[src/rtl/aes_round_ctrl_if.sv]
// Handshake/status bundle between the AES round controller and its requester.
interface aes_round_ctrl_if #(
  parameter int unsigned ROUND_W = 4
) ();
  logic               start_i;
  logic [1:0]         key_len_i;
  logic               decrypt_i;
  logic               stall_i;
  logic               load_o;
  logic               busy_o;
  logic               init_o;
  logic               mix_en_o;
  logic               last_o;
  logic [ROUND_W-1:0] round_o;
  logic [ROUND_W-1:0] rk_idx_o;
  logic               decrypt_o;
  logic               done_o;
  logic               err_o;

  modport slave (
    input  start_i, key_len_i, decrypt_i, stall_i,
    output load_o, busy_o, init_o, mix_en_o, last_o,
           round_o, rk_idx_o, decrypt_o, done_o, err_o
  );

  modport master (
    output start_i, key_len_i, decrypt_i, stall_i,
    input  load_o, busy_o, init_o, mix_en_o, last_o,
           round_o, rk_idx_o, decrypt_o, done_o, err_o
  );
endinterface

[src/rtl/aes_round_ctrl.sv]
// AES round sequencer: LOAD -> INIT -> ROUND x Nr -> DONE with stall support.
// Every output is a register loaded from the next-state decode.
module aes_round_ctrl #(
  parameter int unsigned ROUND_W   = 4,
  parameter int unsigned KEY_MODES = 3
) (
  input  logic         clk_i,
  input  logic         rst_ni,
  aes_round_ctrl_if.slave bus
);

  typedef enum logic [2:0] {
    S_IDLE  = 3'd0,
    S_LOAD  = 3'd1,
    S_INIT  = 3'd2,
    S_ROUND = 3'd3,
    S_DONE  = 3'd4
  } state_e;

  function automatic logic [ROUND_W-1:0] nr_of(input logic [1:0] key_len);
    case (key_len)
      2'b00:   nr_of = ROUND_W'(10);
      2'b01:   nr_of = ROUND_W'(12);
      default: nr_of = ROUND_W'(14);
    endcase
  endfunction

  state_e             state_q, state_d;
  logic [ROUND_W-1:0] round_q, round_d;
  logic [ROUND_W-1:0] nr_q, nr_d;
  logic [ROUND_W-1:0] rk_q, rk_d;
  logic               dec_q, dec_d;
  logic               err_q, err_d;
  logic               load_q, load_d;
  logic               busy_q, busy_d;
  logic               init_q, init_d;
  logic               mix_q, mix_d;
  logic               last_q, last_d;
  logic               done_q, done_d;
  logic               key_ok_s;

  assign key_ok_s = (bus.key_len_i != 2'b11) && ({30'd0, bus.key_len_i} < KEY_MODES);

  // Next-state, round counter and output decode of the next state.
  always_comb begin
    state_d = state_q;
    round_d = round_q;
    nr_d    = nr_q;
    dec_d   = dec_q;
    err_d   = 1'b0;
    case (state_q)
      S_IDLE: begin
        round_d = '0;
        if (bus.start_i) begin
          if (key_ok_s) begin
            state_d = S_LOAD;
            nr_d    = nr_of(bus.key_len_i);
            dec_d   = bus.decrypt_i;
          end else begin
            err_d = 1'b1;
          end
        end else begin
          state_d = S_IDLE;
        end
      end
      S_LOAD: begin
        if (!bus.stall_i) begin
          state_d = S_INIT;
        end else begin
          state_d = S_LOAD;
        end
      end
      S_INIT: begin
        if (!bus.stall_i) begin
          state_d = S_ROUND;
          round_d = ROUND_W'(1);
        end else begin
          state_d = S_INIT;
        end
      end
      S_ROUND: begin
        if (bus.stall_i) begin
          state_d = S_ROUND;
        end else if (round_q < nr_q) begin
          round_d = round_q + ROUND_W'(1);
        end else begin
          state_d = S_DONE;
        end
      end
      S_DONE: begin
        state_d = S_IDLE;
        round_d = '0;
      end
      default: begin
        state_d = S_IDLE;
        round_d = '0;
      end
    endcase

    load_d = (state_d == S_LOAD);
    init_d = (state_d == S_INIT);
    busy_d = (state_d == S_LOAD) || (state_d == S_INIT) || (state_d == S_ROUND);
    mix_d  = (state_d == S_ROUND) && (round_d < nr_d);
    last_d = (state_d == S_ROUND) && (round_d == nr_d);
    done_d = (state_d == S_DONE);
    if ((state_d == S_INIT) || (state_d == S_ROUND)) begin
      rk_d = dec_d ? (nr_d - round_d) : round_d;
    end else begin
      rk_d = '0;
    end
  end

  // State and output registers.
  always_ff @(posedge clk_i or negedge rst_ni) begin
    if (!rst_ni) begin
      state_q <= S_IDLE;
      round_q <= '0;
      nr_q    <= '0;
      rk_q    <= '0;
      dec_q   <= 1'b0;
      err_q   <= 1'b0;
      load_q  <= 1'b0;
      busy_q  <= 1'b0;
      init_q  <= 1'b0;
      mix_q   <= 1'b0;
      last_q  <= 1'b0;
      done_q  <= 1'b0;
    end else begin
      state_q <= state_d;
      round_q <= round_d;
      nr_q    <= nr_d;
      rk_q    <= rk_d;
      dec_q   <= dec_d;
      err_q   <= err_d;
      load_q  <= load_d;
      busy_q  <= busy_d;
      init_q  <= init_d;
      mix_q   <= mix_d;
      last_q  <= last_d;
      done_q  <= done_d;
    end
  end

  assign bus.load_o    = load_q;
  assign bus.busy_o    = busy_q;
  assign bus.init_o    = init_q;
  assign bus.mix_en_o  = mix_q;
  assign bus.last_o    = last_q;
  assign bus.round_o   = round_q;
  assign bus.rk_idx_o  = rk_q;
  assign bus.decrypt_o = dec_q;
  assign bus.done_o    = done_q;
  assign bus.err_o     = err_q;

endmodule

[src/flat_wrapper.sv]
// flat-port wrapper written by rule: the top's interface ports become plain ports
module aes_round_ctrl_flat 
#(
  parameter int unsigned ROUND_W   = 4,
  parameter int unsigned KEY_MODES = 3
)
  (clk_i, rst_ni, bus_start_i, bus_key_len_i, bus_decrypt_i, bus_stall_i, bus_load_o, bus_busy_o, bus_init_o, bus_mix_en_o, bus_last_o, bus_round_o, bus_rk_idx_o, bus_decrypt_o, bus_done_o, bus_err_o);
  aes_round_ctrl_if #(.ROUND_W(ROUND_W)) bus_i ();
  input  logic clk_i;
  input  logic rst_ni;
  input wire logic [$bits(bus_i.start_i)-1:0] bus_start_i;
  input wire logic [$bits(bus_i.key_len_i)-1:0] bus_key_len_i;
  input wire logic [$bits(bus_i.decrypt_i)-1:0] bus_decrypt_i;
  input wire logic [$bits(bus_i.stall_i)-1:0] bus_stall_i;
  output wire logic [$bits(bus_i.load_o)-1:0] bus_load_o;
  output wire logic [$bits(bus_i.busy_o)-1:0] bus_busy_o;
  output wire logic [$bits(bus_i.init_o)-1:0] bus_init_o;
  output wire logic [$bits(bus_i.mix_en_o)-1:0] bus_mix_en_o;
  output wire logic [$bits(bus_i.last_o)-1:0] bus_last_o;
  output wire logic [$bits(bus_i.round_o)-1:0] bus_round_o;
  output wire logic [$bits(bus_i.rk_idx_o)-1:0] bus_rk_idx_o;
  output wire logic [$bits(bus_i.decrypt_o)-1:0] bus_decrypt_o;
  output wire logic [$bits(bus_i.done_o)-1:0] bus_done_o;
  output wire logic [$bits(bus_i.err_o)-1:0] bus_err_o;
  assign bus_i.start_i = bus_start_i;
  assign bus_i.key_len_i = bus_key_len_i;
  assign bus_i.decrypt_i = bus_decrypt_i;
  assign bus_i.stall_i = bus_stall_i;
  assign bus_load_o = bus_i.load_o;
  assign bus_busy_o = bus_i.busy_o;
  assign bus_init_o = bus_i.init_o;
  assign bus_mix_en_o = bus_i.mix_en_o;
  assign bus_last_o = bus_i.last_o;
  assign bus_round_o = bus_i.round_o;
  assign bus_rk_idx_o = bus_i.rk_idx_o;
  assign bus_decrypt_o = bus_i.decrypt_o;
  assign bus_done_o = bus_i.done_o;
  assign bus_err_o = bus_i.err_o;
  aes_round_ctrl #(.ROUND_W(ROUND_W), .KEY_MODES(KEY_MODES)) u_core (.clk_i(clk_i), .rst_ni(rst_ni), .bus(bus_i));
endmodule
[config.mk]
export PLATFORM = ihp-sg13g2
export DESIGN_NAME = aes_round_ctrl_flat
export DESIGN_NICKNAME = d
export VERILOG_FILES = /design/src/rtl/aes_round_ctrl_if.sv /design/src/rtl/aes_round_ctrl.sv /design/src/flat_wrapper.sv
export SDC_FILE = /design/constraint.sdc
export NUM_CORES = 1
export LEC_CHECK = 0
export BUFFER_PORTS_ARGS = -buffer_cell sg13g2_buf_2
export CAP_MARGIN = 20
export CELL_PAD_IN_SITES_DETAIL_PLACEMENT = 0
export CELL_PAD_IN_SITES_GLOBAL_PLACEMENT = 2
export CORE_MARGIN = 17
export CORE_UTILIZATION = 36
export DETAILED_ROUTE_END_ITERATION = 10
export PLACE_DENSITY_LB_ADDON = 0.1
export SKIP_LAST_GASP = 1
export SYNTH_ARGS = -nofsm -noshare
export SYNTH_HDL_FRONTEND = slang
export SYNTH_SLANG_ARGS = --single-unit
[constraint.sdc]
create_clock -name clk_i -period 1.7 [get_ports clk_i]
set_input_delay 0.34 -clock clk_i [delete_from_list [all_inputs] [get_ports clk_i]]
set_output_delay 0.34 -clock clk_i [all_outputs]
set_load 0.01 [all_outputs]
[ihp-sg13g2_excerpts/config.mk]
# Some lines of ihp-sg13g2/config.mk
# The design's config.mk overrides what is set with ?=.
export DONT_USE_CELLS += \
sg13g2_lgcp_1 \
sg13g2_sighold \
sg13g2_slgcp_1 \
sg13g2_dfrbp_2
export CORE_MARGIN ?= 17.5
export PLACE_DENSITY ?= 0.65
export MIN_ROUTING_LAYER    ?= Metal2
export MAX_ROUTING_LAYER    ?= Metal5
[ihp-sg13g2_excerpts/tech.lef]
# Some lines of ihp-sg13g2/lef/sg13g2_tech.lef
LAYER Metal2
  TYPE ROUTING ;
  DIRECTION VERTICAL ;
  PITCH 0.48 ;
  WIDTH 0.20 ;
END Metal2
LAYER Metal3
  TYPE ROUTING ;
  DIRECTION HORIZONTAL ;
  PITCH 0.42 ;
  WIDTH 0.20 ;
END Metal3
LAYER Metal4
  TYPE ROUTING ;
  DIRECTION VERTICAL ;
  PITCH 0.48 ;
  WIDTH 0.20 ;
END Metal4
LAYER Metal5
  TYPE ROUTING ;
  DIRECTION HORIZONTAL ;
  PITCH 0.42 ;
  WIDTH 0.20 ;
END Metal5
# Some lines of ihp-sg13g2/lef/sg13g2_stdcell.lef
SITE CoreSite
  CLASS CORE ;
  SIZE 0.48 BY 3.78 ;
END CoreSite
[ihp-sg13g2_excerpts/setRC.tcl]
# Some lines of ihp-sg13g2/setRC.tcl
# kohm/um and pF/um, for estimates until the routed wires are extracted.
set_layer_rc -layer Metal2 -resistance 2.53519E-03 -capacitance 1.69121E-04
set_layer_rc -layer Metal3 -resistance 1.54329E-03 -capacitance 1.82832E-04
set_layer_rc -layer Metal4 -resistance 6.31424E-04 -capacitance 1.66454E-04
set_layer_rc -layer Metal5 -resistance 6.84051E-04 -capacitance 8.57431E-05
set_wire_rc -signal -resistance 2.07259E-03 -capacitance 1.73072E-04
set_wire_rc -clock -resistance 2.48603E-03 -capacitance 1.44812E-04
[ihp-sg13g2_excerpts/cells.lib]
/* Excerpt of the cell library that the flow read, with its values unchanged. It holds, for a
   selection of cell families, the type with the most instances after synthesis of run 1. It also
   covers part of the worst setup path after synthesis of run 1. Delay tables are given for some
   arcs of that path, cut to the rows and columns near its slews and loads. Where several tables fit
   an arc's edges, the slowest sets its delay; tables that set no delay on this path are left out.
   The other tables are samples, cut to their first index points. Everything else is left out. */
/* ihp-sg13g2/lib/sg13g2_stdcell_typ_1p20V_25C.lib */
library (sg13g2_stdcell_typ_1p20V_25C) {
  delay_model : table_lookup;
  capacitive_load_unit (1,pf);
  leakage_power_unit : "1pW";
  time_unit : "1ns";
  voltage_unit : "1V";
  input_threshold_pct_fall : 50;
  input_threshold_pct_rise : 50;
  nom_temperature : 25;
  nom_voltage : 1.2;
  output_threshold_pct_fall : 50;
  output_threshold_pct_rise : 50;
  slew_lower_threshold_pct_fall : 20;
  slew_lower_threshold_pct_rise : 20;
  slew_upper_threshold_pct_fall : 80;
  slew_upper_threshold_pct_rise : 80;
  operating_conditions (sg13g2_stdcell_typ_1p20V_25C) {
    process : 1;
    temperature : 25;
    voltage : 1.2;
  }
  power_lut_template (POWER_7x7ds1) {
    variable_1 : input_transition_time;
    variable_2 : total_output_net_capacitance;
  }
  lu_table_template (TIMING_DELAY_7x7ds1) {
    variable_1 : input_net_transition;
    variable_2 : total_output_net_capacitance;
  }
  power_lut_template (passive_POWER_7x1ds1) {
    variable_1 : input_transition_time;
  }
  cell (sg13g2_a221oi_1) {
    area : 14.5152;
    pin (Y) {
      direction : "output";
      function : "!((A1*A2)+(B1*B2)+C1)";
      timing () {
        related_pin : "B1";
        timing_sense : negative_unate;
        timing_type : combinational;
        when : "(A1 * !A2 * B2 * !C1)";
        cell_rise (TIMING_DELAY_7x7ds1) {
          index_1 ("0.0186, 0.0966, 0.174");
          index_2 ("0.001, 0.0234");
          values ( \
            "0.0954356, 0.296232", \
            "0.122105, 0.32595", \
            "0.141586, 0.351917" \
          );
        }
      }
    }
    pin (A1) {
      direction : "input";
      capacitance : 0.00296655;
    }
    pin (A2) {
      direction : "input";
      capacitance : 0.00300247;
    }
    pin (B1) {
      direction : "input";
      capacitance : 0.00292453;
    }
    pin (B2) {
      direction : "input";
      capacitance : 0.00302059;
    }
    pin (C1) {
      direction : "input";
      capacitance : 0.0028559;
    }
  }
  cell (sg13g2_and3_2) {
    area : 12.7008;
    pin (X) {
      direction : "output";
      function : "(A*B*C)";
      timing () {
        related_pin : "B";
        timing_sense : positive_unate;
        timing_type : combinational;
        cell_rise (TIMING_DELAY_7x7ds1) {
          index_1 ("0.0966, 0.174");
          index_2 ("0.001, 0.0468");
          values ( \
            "0.153584, 0.242931", \
            "0.179479, 0.270298" \
          );
        }
      }
    }
    pin (A) {
      direction : "input";
      capacitance : 0.00255446;
    }
    pin (B) {
      direction : "input";
      capacitance : 0.00252396;
    }
    pin (C) {
      direction : "input";
      capacitance : 0.00252784;
    }
  }
  cell (sg13g2_dfrbpq_1) {
    area : 48.9888;
    cell_leakage_power : 510.516;
    pin (Q) {
      direction : "output";
      function : "IQ";
      timing () {
        related_pin : "CLK";
        timing_sense : non_unate;
        timing_type : rising_edge;
        cell_fall (TIMING_DELAY_7x7ds1) {
          index_1 ("0.0186, 0.0966");
          index_2 ("0.0234, 0.039");
          values ( \
            "0.209118, 0.243731", \
            "0.246853, 0.281603" \
          );
        }
      }
    }
    pin (CLK) {
      direction : "input";
      capacitance : 0.00276968;
      internal_power () {
        rise_power (passive_POWER_7x1ds1) {
          index_1 ("0.0186, 0.0966, 0.174");
          values ( \
            "0.0110468, 0.0106605, 0.0106869" \
          );
        }
      }
    }
    pin (D) {
      direction : "input";
      capacitance : 0.00141962;
    }
    pin (RESET_B) {
      direction : "input";
      capacitance : 0.00508666;
    }
    ff (IQ,IQN) {
      clear : "RESET_B'";
      clocked_on : "CLK";
      next_state : "D";
    }
  }
  cell (sg13g2_mux2_1) {
    area : 18.144;
    pin (X) {
      direction : "output";
      function : "(!S*A0)+(S*A1)";
      timing () {
        related_pin : "S";
        timing_sense : negative_unate;
        timing_type : combinational;
        when : "(A0 * !A1)";
        cell_fall (TIMING_DELAY_7x7ds1) {
          index_1 ("0.0186, 0.0966");
          index_2 ("0.001, 0.0234, 0.039");
          values ( \
            "0.138607, 0.204684, 0.240811", \
            "0.171992, 0.237997, 0.274246" \
          );
        }
      }
    }
    pin (A0) {
      direction : "input";
      capacitance : 0.00278055;
    }
    pin (A1) {
      direction : "input";
      capacitance : 0.00288461;
    }
    pin (S) {
      direction : "input";
      capacitance : 0.00505031;
    }
  }
  cell (sg13g2_nand2_1) {
    area : 7.2576;
    cell_leakage_power : 81.2456;
    pin (Y) {
      direction : "output";
      function : "!(A*B)";
      internal_power () {
        related_pin : "B";
        rise_power (POWER_7x7ds1) {
          index_1 ("0.0186, 0.0966, 0.174");
          index_2 ("0.001, 0.0234, 0.039");
          values ( \
            "0.00191815, 0.00206323, 0.00203896", \
            "0.00176814, 0.00192937, 0.00193448", \
            "0.00188254, 0.00186873, 0.00190522" \
          );
        }
      }
    }
    pin (A) {
      direction : "input";
      capacitance : 0.00288593;
    }
    pin (B) {
      direction : "input";
      capacitance : 0.00297812;
    }
  }
  cell (sg13g2_nand2b_1) {
    area : 9.072;
    pin (Y) {
      direction : "output";
      function : "!(!A_N*B)";
      timing () {
        related_pin : "A_N";
        timing_sense : positive_unate;
        timing_type : combinational;
        cell_fall (TIMING_DELAY_7x7ds1) {
          index_1 ("0.0186, 0.0966, 0.174");
          index_2 ("0.001, 0.0234");
          values ( \
            "0.0626503, 0.158686", \
            "0.0948581, 0.191487", \
            "0.11484, 0.211766" \
          );
        }
      }
    }
    pin (A_N) {
      direction : "input";
      capacitance : 0.00224218;
    }
    pin (B) {
      direction : "input";
      capacitance : 0.00302537;
    }
  }
  cell (sg13g2_o21ai_1) {
    area : 9.072;
    cell_leakage_power : 126.64;
    pin (Y) {
      direction : "output";
      function : "!((A1+A2)*B1)";
      timing () {
        related_pin : "A1";
        timing_sense : negative_unate;
        timing_type : combinational;
        cell_rise (TIMING_DELAY_7x7ds1) {
          index_1 ("0.0186, 0.0966, 0.174");
          index_2 ("0.001, 0.0234");
          values ( \
            "0.0668415, 0.223627", \
            "0.0953483, 0.256032", \
            "0.113884, 0.283765" \
          );
        }
      }
    }
    pin (A1) {
      direction : "input";
      capacitance : 0.00337155;
    }
    pin (A2) {
      direction : "input";
      capacitance : 0.0033406;
    }
    pin (B1) {
      direction : "input";
      capacitance : 0.00320963;
    }
  }
}
; Yosys cells after proc, flatten, opt, wreduce, memory -nomap -nowiden
; Cells that the tools add are included.
[word_totals]
reg_bits = 23
inputBits = 7
out_inout_bits = 16
word_cells = 58
[op_classes]
add_sub_neg = 2
magnitude_cmp = 3
n_eq_ne = 10
mux = 23
reduce_logical = 8
[ops]
columns = op, n
row1 = $mux W4, 8
row2 = $eq A3 B2 Y1 const B, 4
row3 = $mux W3, 4
row4 = $pmux W3 S4, 1
row5 = $pmux W4 S3, 1
row6 = $lt A4 B4 Y1, 2
row7 = $mux W1, 7
row8 = $eq A3 B1 Y1 const B, 2
row9 = $pmux W3 S2, 1
row10 = $add A4 B1 Y4 const B, 1
row11 = $eq A4 B4 Y1, 1
row12 = $sub A4 B4 Y4, 1
row13 = $eq A3 B3 Y1 const B, 1
row14 = $logic_and A1 B1 Y1, 3
row15 = $logic_not A3 Y1, 1
row16 = $logic_or A1 B1 Y1, 3
row17 = $eq A2 B1 Y1 const B, 1
row18 = $logic_not A2 Y1, 1
row19 = $lt A2 B2 Y1 const B, 1
row20 = $mux W2, 1
row21 = $ne A2 B2 Y1 const B, 1

; Longest topological paths before layout
; Gate-level depths: netlist of run 1.
[depth]
word_depth = 8
depth_mapped = 10
ltp_nobuf = 9

; Worst setup path before layout of run 1
; OpenSTA, ideal clock, no wires.
[synth_path]
path_type = register to register
from = reg u_core.round_q[0], in the netlist u_core.bus.round_o[0]
to = reg u_core.rk_q[3], in the netlist u_core.bus.rk_idx_o[3]
setup_ps = 118
arrival_ps = 1414
required_time_ps = 1582
setup_slack_ps = 168
path_stages_with_launch = 10
n_path_buf = 0
period_less_slack_ps = 1532
path_cell_list = dfrbpq_1 > nand2b_1 > a221oi_1 > a21oi_2 > a22oi_1 > and3_2 > a21oi_2 > o21ai_1 > mux2_1 > mux2_1
[synth_between]
elab_chain_len = 7
elab_cells_between_ends = 15
classes_between = 2 x add/sub / 1 x order compare / 2 x eq/ne / 9 x mux / 1 x reduce/logical
[synth_lines]
columns = element, line_no
row1 = from (decl), aes_round_ctrl.sv:29  ; logic [ROUND_W-1:0] round_q, round_d;
row2 = from (signal assigned), aes_round_ctrl.sv:130  ; round_q <= round_d;
row3 = $add A4 B1 Y4 / $lt A4 B4 Y1 (equally long branches), "aes_round_ctrl.sv:85, aes_round_ctrl.sv:84"
row4 = $mux W4 / $mux W3 (equally long branches), aes_round_ctrl.sv:84  ; end else if (round_q < nr_q) begin
row5 = $mux W4 / $mux W3 (equally long branches), aes_round_ctrl.sv:82  ; if (bus.stall_i) begin
row6 = $pmux W4 S3 / $pmux W3 S4 (equally long branches), aes_round_ctrl.sv:51  ; case (state_q)
row7 = $sub A4 B4 Y4 / $eq A3 B2 Y1 (equally long branches), "aes_round_ctrl.sv:107, aes_round_ctrl.sv:106"
row8 = $mux W4 / $logic_or A1 B1 Y1 (equally long branches), "aes_round_ctrl.sv:107, aes_round_ctrl.sv:106"
row9 = $mux W4 (*), aes_round_ctrl.sv:106  ; if ((state_d == S_INIT) || (state_d == S_ROUND)) begin
row10 = via u_core.rk_d[3], aes_round_ctrl.sv:31  ; logic [ROUND_W-1:0] rk_q, rk_d;
row11 = to (signal assigned), aes_round_ctrl.sv:132  ; rk_q <= rk_d;
row12 = to (decl), aes_round_ctrl.sv:31
; The timed path passes the listed nets; every way through them passes the cells marked *.

; Worst setup path after layout of run 1
; Same ends and word-level chain as after synthesis.

; The excerpt's cells in the synthesized netlist of run 1
[synth_cell_usage]
columns = cell, n, total_area_um2
row1 = dfrbpq_1, 22, 1077.8
row2 = nand2_1, 15, 108.9
row3 = o21ai_1, 10, 90.7
row4 = nand2b_1, 6, 54.4
row5 = mux2_1, 4, 72.6
row6 = a221oi_1, 2, 29.0
row7 = and3_2, 1, 12.7
row8 = types not in the excerpt (23), 76, 722.1
row9 = all cells, 136, 2168.1

; Cell delays on the worst setup path before layout of run 1
; OpenSTA, ideal clock, no wires.
[synth_launch]
path_type = register to register
launch_clk_at_ns = 0.0000
[synth_path_arcs]
columns = cell, arc, edge_in_out, input_slew_ns, fanout, load_cap_pF, cell_delay_ns, out_arrival_ns
row1 = dfrbpq_1, CLK -> Q, rise -> fall, 0.0000, 6, 0.0240, 0.2014, 0.2014
row2 = nand2b_1, A_N -> Y, fall -> fall, 0.0804, 2, 0.0061, 0.1101, 0.3115
row3 = a221oi_1, B1 -> Y, fall -> rise, 0.0514, 2, 0.0090, 0.1790, 0.4905
row4 = a21oi_2, A2 -> Y, rise -> fall, 0.1809, 5, 0.0171, 0.1308, 0.6213
row5 = a22oi_1, B1 -> Y, fall -> rise, 0.0855, 3, 0.0083, 0.1276, 0.7489
row6 = and3_2, B -> X, rise -> rise, 0.1153, 3, 0.0139, 0.1852, 0.9340
row7 = a21oi_2, A1 -> Y, rise -> fall, 0.0557, 2, 0.0084, 0.0660, 1.0000
row8 = o21ai_1, A1 -> Y, fall -> rise, 0.0499, 1, 0.0051, 0.1073, 1.1073
row9 = mux2_1, S -> X, rise -> fall, 0.0887, 1, 0.0050, 0.1804, 1.2877
row10 = mux2_1, S -> X, fall -> rise, 0.0413, 1, 0.0014, 0.1265, 1.4142
[synth_path_end]
arrival_ns = 1.4142
required_time_ns = 1.5820
setup_slack_ns = 0.1678

==> out/metrics.cfg, run 1 <==
[yosys]
netlist_area_um2=2170
netlist_instances=136
ys_ff_latch=22
ys_warn_count=1
syn_nets=143
ys_seq_area_share_pct=49.7
syn_avg_cell_area_um2=15.9
synth_cell_types=30

[hold_path]
worstHoldPathCells=2
min_from=bus_stall_i
min_to=u_core.bus.done_o$_DFF_PN0_
hold_path.class=in -> reg

[pwr]
power.density_nw_per_um2=893
clkPwrFrac_pct=9.9
p_seq_share_pct=45.1
switching_power_uw=760
ir_worst_vdd_uv=5780
combPwrFrac_pct=44.9
p_sw_share_pct=32.9
p_leak_uw=0.211
p_int_uw=1550

[global_route]
overflow=0
grt_max_degree=9
grt_pass1_wl_um=6800
grt_pass1_vias=1052
grt_usage_pct=5.00
antenna_found_initial=0

[timing]
drv_fanout=0
max_clock_freq_mhz=616
rsz0062_at_grt=true
hold_viol=0
finClkSkew_ns=0.00721
setup_viol=0
relSlewSlack_pct=87.1
slew_violations=0
period_share_pct=95.5
timing.final.crit_period_ns=1.62
worstMarginPinSlew_ns=0.323

[floorplan]
dieWidth_um=112
ioPinCount=23
tapcell.inserted=0
fp.dieH_um=112
dieArea_um2=12500
start_util_pct=37.1
core_um2=5840
rows=20

[placement]
hpwl_um=3400
io_buffers=22
place_area_um2=2420
gp_congestion=0.469
dpl.cell_count=167

[clocking]
clkSlewWorstSetupHoldPaths_ns=0.05
cts_hold_buffers=0
cts-root-buf=buf_4
cts_tree=built
clk_path_buf_depth=2
clock-sinks=22
clk_latency_ns=0.19
numCtsBuffers=5
htreeDepth=2

[drt]
drt_pre_antenna_iters=4
viasPerCell=5.79
drc_errors=0
wirelength_um=4390
drt_iter0_markers=68
ant_nets=0
num_vias=1048
routedWlPerCell_um=24.3

[worst_setup_path]
critPathRequiredTime_ns=1.77
worstPathMaxFanout=5
worstSetupEndpointType=flop
r2r_setup_slack_ns=0.08
worstSetupStartpointType=flop
ff2ff_path_depth=9
critPathKind=reg -> reg
crit_arrival_ns=1.70
r2r-start=u_core.bus.round_o[0]$_DFF_PN0_
r2r_end=u_core.bus.rk_idx_o[3]$_DFF_PN0_

[final_layout]
stdcell_area_um2=2590
final_nets=188
area_growth_pct=19.4
final_cells=181
diodes=0
drive_above_1_share_pct=22.1

[run]
cap_violations=0

[run_status]
status=complete, no violations

[power by group through the flow]
| stage | combinational [µW] | clock [µW] | sequential [µW] |
|---|---|---|---|
| final | 1040 | 230 | 1040 |
| after global routing | 1170 | 261 | 1060 |
| after CTS | 1000 | 238 | 1040 |
| after detailed placement | 993 | 0 | 1050 |
| after global placement | 995 | 0 | 1050 |
| after floorplan | 675 | 0 | 1070 |
[Yosys cell counts]
| cell type | number | area, µm² |
|---|---|---|
| nand2b_1 | 6 | 54.4 |
| a21o_1 | 2 | 25.4 |
| and2_1 | 4 | 36.3 |
| o21ai_1 | 10 | 90.7 |
| nand4_1 | 2 | 21.8 |
| nor2b_2 | 1 | 12.7 |
| xor2_1 | 4 | 58.1 |
| buf_2 | 1 | 9.07 |
| mux2_1 | 4 | 72.6 |
| a221oi_1 | 2 | 29.0 |
| a22oi_1 | 2 | 21.7 |
| nor4_1 | 1 | 10.9 |
| xnor2_1 | 2 | 29.0 |
| nor3_1 | 5 | 45.4 |
| dfrbpq_1 | 22 | 1080 |
| a21oi_2 | 3 | 43.5 |
| buf_4 | 1 | 14.5 |
| inv_2 | 1 | 7.26 |
| nand2_1 | 15 | 109 |
| buf_1 | 1 | 7.26 |
| or2_1 | 4 | 36.3 |
| nor2_1 | 10 | 72.6 |
| a21oi_1 | 9 | 81.6 |
| nor2_2 | 1 | 10.9 |
| inv_1 | 9 | 49.0 |
| nor2b_1 | 4 | 36.3 |
| nand3b_1 | 1 | 12.7 |
| and3_2 | 1 | 12.7 |
| nand3_1 | 6 | 54.4 |
| and3_1 | 2 | 25.4 |
[worst max-delay path: stages, from the launching register on]
cell and delay, ns:
dfrbpq_2 0.19, nand2b_1 0.11, a221oi_1 0.21, a21oi_2 0.15, a22oi_1 0.14, and3_2 0.19
a21oi_2 0.09, o21ai_1 0.11, mux2_1 0.19, mux2_1 0.13
[sequential cells by signal (all words and copies together), names as in the netlist]
name	count
u_core.bus.busy_o	1
u_core.bus.decrypt_o	1
u_core.bus.done_o	1
u_core.bus.err_o	1
u_core.bus.init_o	1
u_core.bus.last_o	1
u_core.bus.load_o	1
u_core.bus.mix_en_o	1
u_core.bus.rk_idx_o	4
u_core.bus.round_o	4
u_core.nr_q	4
u_core.state_q	2
[cells by family (layout without fill, tap and decap cells)]
| kind of cell | after synthesis | in the layout | synth area share, % |
|---|---|---|---|
| buffers and inverters | 13 | 58 | 4.02 |
| muxes | 4 | 4 | 3.35 |
| xor gates and xnor gates | 6 | 6 | 4.02 |
| and+or+nand+nor | 63 | 63 | 25.4 |
| DFF | 22 | 22 | 49.7 |
| AOI/OAI and AO/OA | 28 | 28 | 13.5 |
[what timing repair did]
item / 4_1_cts / 5_1_grt
pin swaps: 1 / 11
setup buffers: 0 / 7
gates resized for setup: 0 / 7
hold endpoints to repair: 0 / 0
setup endpoints to repair: 1 / 3
[layer usage]
layer / vias to the layer above / wire (µm) / global-route usage (%)
Metal5: - / 0 / 0
Metal3: 21 / 1990 / 8.59
Metal4: 0 / 111 / 0
Metal1: 569 / - / -
Metal2: 458 / 2290 / 11.8
[through the flow]
step                      worst slack (ns)  hold slack, ns  setup TNS [ns]  util [%]  power (µW)
final                               0.0770           0.322               0      44.3        2310
after global routing               -0.0272           0.321         -0.0542      44.3        2490
after floorplan                      0.168           0.280               0         -        1750
after CTS                          0.00110           0.321               0      42.9        2280
after detailed placement            0.0242           0.312               0      41.5        2040
after global placement              0.0226           0.309               0      41.5        2040
[cell usage in the layout (no fill, tap or decap), types with 5 or more instances in the layout]
master / instances
dfrbpq_1: 20
buf_1: 17
nand2_1: 14
nor2_1: 10
buf_2: 23
nor3_1: 5
o21ai_1: 10
inv_1: 11
nand2b_1: 6
nand3_1: 6
buf_4: 5
a21oi_1: 8
[layout make-up]
type,count,area (µm²)
inverter,10,56.2
clock buffer,5,72.6
fill,382,3250
timing repair buffer,41,356
clock inverter,2,10.9
sequential,22,1080
multi-input combinational,101,1010
[worst max path at each step]
| stage | to | cells past startpoint | startpoint |
|---|---|---|---|
| 6_report | u_core.bus.rk_idx_o[3]$_DFF_PN0_ | 9 | u_core.bus.round_o[0]$_DFF_PN0_ |
| 2_1_floorplan | u_core.bus.rk_idx_o[3]$_DFF_PN0_ | 9 | u_core.bus.round_o[0]$_DFF_PN0_ |
| 5_1_grt | u_core.bus.rk_idx_o[3]$_DFF_PN0_ | 9 | u_core.bus.round_o[0]$_DFF_PN0_ |
| 4_1_cts | u_core.bus.rk_idx_o[3]$_DFF_PN0_ | 9 | u_core.bus.round_o[0]$_DFF_PN0_ |
| 3_3_place_gp | u_core.bus.rk_idx_o[3]$_DFF_PN0_ | 9 | u_core.bus.round_o[0]$_DFF_PN0_ |
| 3_5_place_dp | u_core.bus.rk_idx_o[3]$_DFF_PN0_ | 9 | u_core.bus.round_o[0]$_DFF_PN0_ |
Note: power is estimated with default switching activity, not from simulation.
==> run 2: changes to the inputs <==
--- a/config.mk
+++ b/config.mk
@@ -13,6 +13,7 @@
 export CORE_UTILIZATION = 36
 export DETAILED_ROUTE_END_ITERATION = 10
 export PLACE_DENSITY_LB_ADDON = 0.1
+export REMOVE_ABC_BUFFERS = 1
 export SKIP_LAST_GASP = 1
 export SYNTH_ARGS = -nofsm -noshare
 export SYNTH_HDL_FRONTEND = slang
==> out/metrics.cfg, run 2 (synthesis gave the netlist of run 1 again) <==
[worst_setup_path]
ff2ff_path_depth=9  ; unchanged
crit_arrival_ns=1.70  ; about the same
cpLargestDelayFamily=compound AO/OA/AOI/OAI gates
worstPathMaxFanout=4  ; -1
worstSetupStartpointType=flop
r2r_end=u_core.bus.rk_idx_o[3]$_DFF_PN0_
crit_end=u_core.bus.rk_idx_o[3]$_DFF_PN0_
critPathBufInv=0  ; unchanged
worstSetupStartpoint=u_core.bus.round_o[0]$_DFF_PN0_
worst-path-stages=9  ; unchanged
cp_slowest_cell=a221oi_1
worstSetupEndpointType=flop
r2r_setup_slack_ns=0.08  ; about the same
slowest_delay_ns=0.20  ; about the same
crit_chain=nand2b_1 -> a221oi_1 -> a21oi_2 -> a22oi_1 -> and3_2 -> a21oi_2 -> o21ai_1 -> mux2_1 -> mux2_1
r2r-start=u_core.bus.round_o[0]$_DFF_PN0_
critPathKind=reg -> reg
critPathRequiredTime_ns=1.78  ; about the same

[clocking]
cts-root-buf=buf_4
clk_latency_ns=0.19  ; about the same
htreeDepth=2  ; unchanged
cts_tree=built
clkSlewWorstSetupHoldPaths_ns=0.05  ; about the same
clk_path_buf_depth=2  ; unchanged
numCtsBuffers=5  ; unchanged
clock-sinks=22  ; unchanged

[final_layout]
drive_above_1_share_pct=24.3  ; +2.2 points
final_nets=188  ; unchanged
stdcell_area_um2=2590  ; unchanged
layout_commonest_cell=buf_2
diodes=0  ; unchanged
area_growth_pct=19.4  ; unchanged
layout_common_cells=24 x buf_2, 21 x dfrbpq_1, 17 x buf_1
final.fill_count=371  ; -2.9%
utilization_pct=44.3  ; unchanged

[floorplan]
core_um2=5840  ; unchanged
dieArea_um2=12500  ; unchanged
ioPinCount=23  ; unchanged
dieWidth_um=112  ; unchanged
rows=20  ; unchanged
fp.dieH_um=112  ; unchanged
tapcell.inserted=0  ; unchanged
start_util_pct=37.1  ; unchanged

[drt]
wirelength_um=4290  ; -2.4%
drc_errors=0  ; unchanged
drt_iter0_markers=51  ; -25%
drt_pre_antenna_iters=4  ; unchanged
ant_nets=0  ; unchanged
routedWlPerCell_um=23.7  ; -2.4%
viasPerCell=5.83  ; +0.67%
num_vias=1055  ; +0.67%

[global_route]
grt_max_degree=9  ; unchanged
grt_pass1_vias=1080  ; +2.7%
overflow=0  ; unchanged
antenna_found_initial=0  ; unchanged
grt_usage_pct=5.03  ; +0.025 points
grt_pass1_wl_um=6800  ; -0.12%

[timing]
max_clock_freq_mhz=618  ; +0.33%
drv_fanout=0  ; unchanged
slew_violations=0  ; unchanged
timing.final.crit_period_ns=1.62  ; -0.00534 ns
rsz0062_at_grt=true
setup_viol=0  ; unchanged
worstMarginPinSlew_ns=0.239  ; -0.0839 ns
finClkSkew_ns=0.00404  ; -0.00317 ns
period_share_pct=95.2  ; -0.31 points
relSlewSlack_pct=90.5  ; +3.3 points
hold_viol=0  ; unchanged

[placement]
hpwl_um=3350  ; -1.4%
io_buffers=22  ; unchanged
gp_congestion=0.451  ; -4.0%
place_area_um2=2420  ; -0.30%

[pwr]
power.density_nw_per_um2=895  ; +0.15%
p_leak_uw=0.214  ; +1.3%
ir_worst_vdd_uv=6140  ; +6.2%

[run]
cap_violations=0  ; unchanged

[run_status]
status=complete, no violations

[hold_path]
hold_path.class=in -> reg

run 2: report_power, final:
part	total [µW]	internal [µW]	switching, µW
registers	1050	966	80.2
clock network	230	112	118
logic	1040	477	564
total	2320	1550	762
run 2: worst register-to-register path, delay by kind of cell (launching register included):
| kind | cells | stage delay [ns] |
|---|---|---|
| muxes | 2 | 0.32 |
| DFF | 1 | 0.18 |
| and+or+nand+nor | 2 | 0.29 |
| AOI/OAI and AO/OA | 5 | 0.70 |
run 2: repair_timing:
action | CTS | global route
setup buffers | 0 | 8
hold buffers | 0 | 0
endpoints found under the setup margin | 0 | 3
resized for setup | 0 | 8
run 2: layer usage:
layer / up-vias / routed length, µm / GRT usage (%) / share of wire [%]
Metal1: 571 / - / - / -
Metal3: 10 / 1910 / 8.01 / 45
Metal5: - / 0 / 0 / 0
Metal2: 474 / 2320 / 12.7 / 54
Metal4: 0 / 55 / 0 / 1.3
run 2: layout make-up:
| type | count | area (µm²) | share of cell area (%) |
|---|---|---|---|
| Clock buffer | 5 | 72.6 | 2.80 |
| Sequential cell | 22 | 1080 | 41.7 |
| Inverter | 10 | 56.2 | 2.17 |
| Multi-Input combinational cell | 101 | 1030 | 39.7 |
| Clock inverter | 2 | 10.9 | 0.420 |
| Timing Repair Buffer | 41 | 341 | 13.2 |
run 2: how the worst min path moves through the flow:
stage / from / depth (start not counted) / endpoint
floorplan: u_core.nr_q[0]$_DFF_PN0_ / 2 / u_core.nr_q[0]$_DFF_PN0_
global placement: u_core.nr_q[0]$_DFF_PN0_ / 2 / u_core.nr_q[0]$_DFF_PN0_
detailed placement: u_core.nr_q[0]$_DFF_PN0_ / 2 / u_core.nr_q[0]$_DFF_PN0_
CTS: bus_stall_i / 2 / u_core.bus.done_o$_DFF_PN0_
global route: bus_stall_i / 2 / u_core.bus.done_o$_DFF_PN0_
finish: bus_stall_i / 2 / u_core.bus.done_o$_DFF_PN0_
run 2: metrics by stage:
stage / power (µW) / setup TNS (ns) / cells / hold WS (ns) / setup slack (ns)
2_1_floorplan: 1720 / 0 / 133 / 0.280 / 0.167
3_3_place_gp: 2040 / 0 / 166 / 0.310 / 0.0362
3_5_place_dp: 2030 / 0 / 166 / 0.328 / 0.0466
4_1_cts: 2270 / 0 / 173 / 0.314 / 0.0125
5_1_grt: 2500 / -0.00712 / 181 / 0.322 / -0.00712
6_report: 2320 / 0 / 181 / 0.325 / 0.0824
==> run 3: changes to the inputs <==
--- a/config.mk
+++ b/config.mk
@@ -12,7 +12,7 @@
 export CORE_MARGIN = 17
 export CORE_UTILIZATION = 36
 export DETAILED_ROUTE_END_ITERATION = 10
-export PLACE_DENSITY_LB_ADDON = 0.1
+export PLACE_DENSITY_LB_ADDON = 0.08
 export REMOVE_ABC_BUFFERS = 1
 export SKIP_LAST_GASP = 1
 export SYNTH_ARGS = -nofsm -noshare
==> out/metrics.cfg, run 3 (synthesis gave the netlist of run 1 again) <==
[drt]
drt_pre_antenna_iters=4  ; unchanged
viasPerCell=5.98  ; +2.6%
drt_iter0_markers=55  ; +7.8%
wirelength_um=4260  ; -0.61%
ant_nets=0  ; unchanged
drt-metal2-wl_um=2140  ; -7.9%
routedWlPerCell_um=24.1  ; +1.6%
num_vias=1058  ; +0.28%
wl_metal4_um=141  ; +160%
route.metal3.wl_um=1980  ; +3.7%
drc_errors=0  ; unchanged

[timing]
finClkSkew_ns=0.00589  ; +0.00185 ns
max_clock_freq_mhz=622  ; +0.58%
drv_fanout=0  ; unchanged
relSlewSlack_pct=89.9  ; -0.60 points
worstMarginPinSlew_ns=0.254  ; +0.0152 ns
hold_viol=0  ; unchanged
timing.final.crit_period_ns=1.61  ; -0.00933 ns
period_share_pct=94.6  ; -0.55 points
slew_violations=0  ; unchanged
setup_viol=0  ; unchanged
hold_ws_ns=0.317  ; -0.00776 ns

[final_layout]
layout_common_cells=22 x buf_2, 22 x dfrbpq_1, 15 x buf_1
final_nets=184  ; -2.1%
final_cells=177  ; -2.2%
area_growth_pct=17.7
stdcell_area_um2=2550  ; -1.4%
diodes=0  ; unchanged
utilization_pct=43.7  ; -0.62 points
drive_above_1_share_pct=22.6  ; -1.7 points

[global_route]
grt_pass1_vias=1127  ; +4.4%
grt_usage_pct=5.11  ; +0.084 points
overflow=0  ; unchanged
antenna_found_initial=0  ; unchanged
grt_max_degree=9  ; unchanged
grt_pass1_wl_um=6960  ; +2.4%

[pwr]
p_seq_share_pct=46.0  ; +0.8 points
ir_worst_vdd_uv=4950  ; -19%
p_sw_share_pct=32.6  ; -0.23 points
power.density_nw_per_um2=893  ; -0.17%
p_leak_uw=0.213  ; -0.22%
total_power_uw=2280  ; -1.6%
combPwrFrac_pct=44.2  ; -0.7 points
switching_power_uw=744  ; -2.3%
clkPwrFrac_pct=9.8  ; about the same
p_int_uw=1540  ; -1.2%

[clocking]
clkSlewWorstSetupHoldPaths_ns=0.05  ; about the same
cts_hold_buffers=0  ; unchanged
clock-sinks=22  ; unchanged
cts-root-buf=buf_4
clk_path_buf_depth=2  ; unchanged
clk_latency_ns=0.19  ; about the same
cts_tree=built
htreeDepth=2  ; unchanged
numCtsBuffers=5  ; unchanged

[floorplan]
tapcell.inserted=0  ; unchanged
ioPinCount=23  ; unchanged
fp.dieH_um=112  ; unchanged
start_util_pct=37.1  ; unchanged
dieArea_um2=12500  ; unchanged
rows=20  ; unchanged
dieWidth_um=112  ; unchanged
core_um2=5840  ; unchanged

[placement]
io_buffers=22  ; unchanged
hpwl_um=3450  ; +2.8%
gp_congestion=0.468  ; +3.9%
dpl.cell_count=166  ; unchanged
place_area_um2=2420  ; unchanged

[hold_path]
worstHoldPathCells=2  ; unchanged
hold_path.class=in -> reg

[run_status]
status=complete, no violations

[worst_setup_path]
ff2ff_path_depth=9  ; unchanged
worstPathMaxFanout=4  ; unchanged
worstSetupStartpointType=flop
critPathRequiredTime_ns=1.77  ; about the same
critPathKind=reg -> reg
crit_arrival_ns=1.68  ; -0.02 ns
worstSetupEndpointType=flop

[run]
cap_violations=0  ; unchanged

[run 3: cell types whose count changed in the layout (fill, tap and decap cells not counted), moves of 2 or more]
cell / before / now
buf_1: 17 / 15
nand2b_2: 0 / 2
a21oi_1: 7 / 9
a21oi_2: 5 / 3
buf_2: 24 / 22
nand2b_1: 6 / 4
[run 3: stage by stage]
step	TNS, ns	setup WS, ns
2_1_floorplan	0	0.167
3_5_place_dp	0	0.0422
6_report	0	0.0917
4_1_cts	0	0.0149
5_1_grt	-0.0177	-0.0177
3_3_place_gp	0	0.0564
[run 3: layer usage]
layer / up-vias / GRT usage, % / share of wire [%]
Metal5: - / 0 / 0
Metal4: 0 / 0 / 3.3
Metal3: 23 / 8.59 / 47
Metal2: 477 / 12.3 / 50
Metal1: 558 / - / -
[run 3: worst max-delay path: stages, from the launching register on]
cell      delay [ns]
dfrbpq_1        0.19
nand2b_2        0.12
a221oi_1        0.20
a21oi_2         0.13
a22oi_1         0.15
and3_2          0.20
a21oi_2         0.08
o21ai_1         0.11
mux2_1          0.19
mux2_1          0.13
[run 3: path summary, 6_finish.rpt]
check | from | to | slack (ns)
setup reg to reg | u_core.bus.round_o[0]$_DFF_PN0_ | u_core.bus.rk_idx_o[3]$_DFF_PN0_ | 0.09
setup / recovery | u_core.bus.round_o[0]$_DFF_PN0_ | u_core.bus.rk_idx_o[3]$_DFF_PN0_ | 0.09
hold / removal | bus_stall_i | u_core.bus.done_o$_DFF_PN0_ | 0.32
hold reg to reg | u_core.nr_q[0]$_DFF_PN0_ | u_core.nr_q[0]$_DFF_PN0_ | 0.33
min in group asynchronous | rst_ni | u_core.bus.load_o$_DFF_PN0_ | 0.39
max in group asynchronous | rst_ni | u_core.bus.rk_idx_o[2]$_DFF_PN0_ | 1.00
[run 3: power by group through the flow]
stage	combinational [µW]	clock [µW]	sequential, µW
floorplan	649	0	1070
global placement	983	0	1050
detailed placement	981	0	1060
CTS	986	233	1050
global route	1140	254	1060
finish	1010	223	1050
[run 3: area by class of cell]
class / count / area, µm²
fillers: 383 / 3290
clock inverters: 2 / 10.9
multi-input cells: 101 / 1030
flip-flops and latches: 22 / 1080
repair buffers: 37 / 308
clock buffers: 5 / 72.6
inverters: 10 / 56.2
[run 3: repair_timing]
action / CTS / global route
setup buffers: 0 / 4
resized for setup: 0 / 6
setup endpoints to repair: 0 / 3
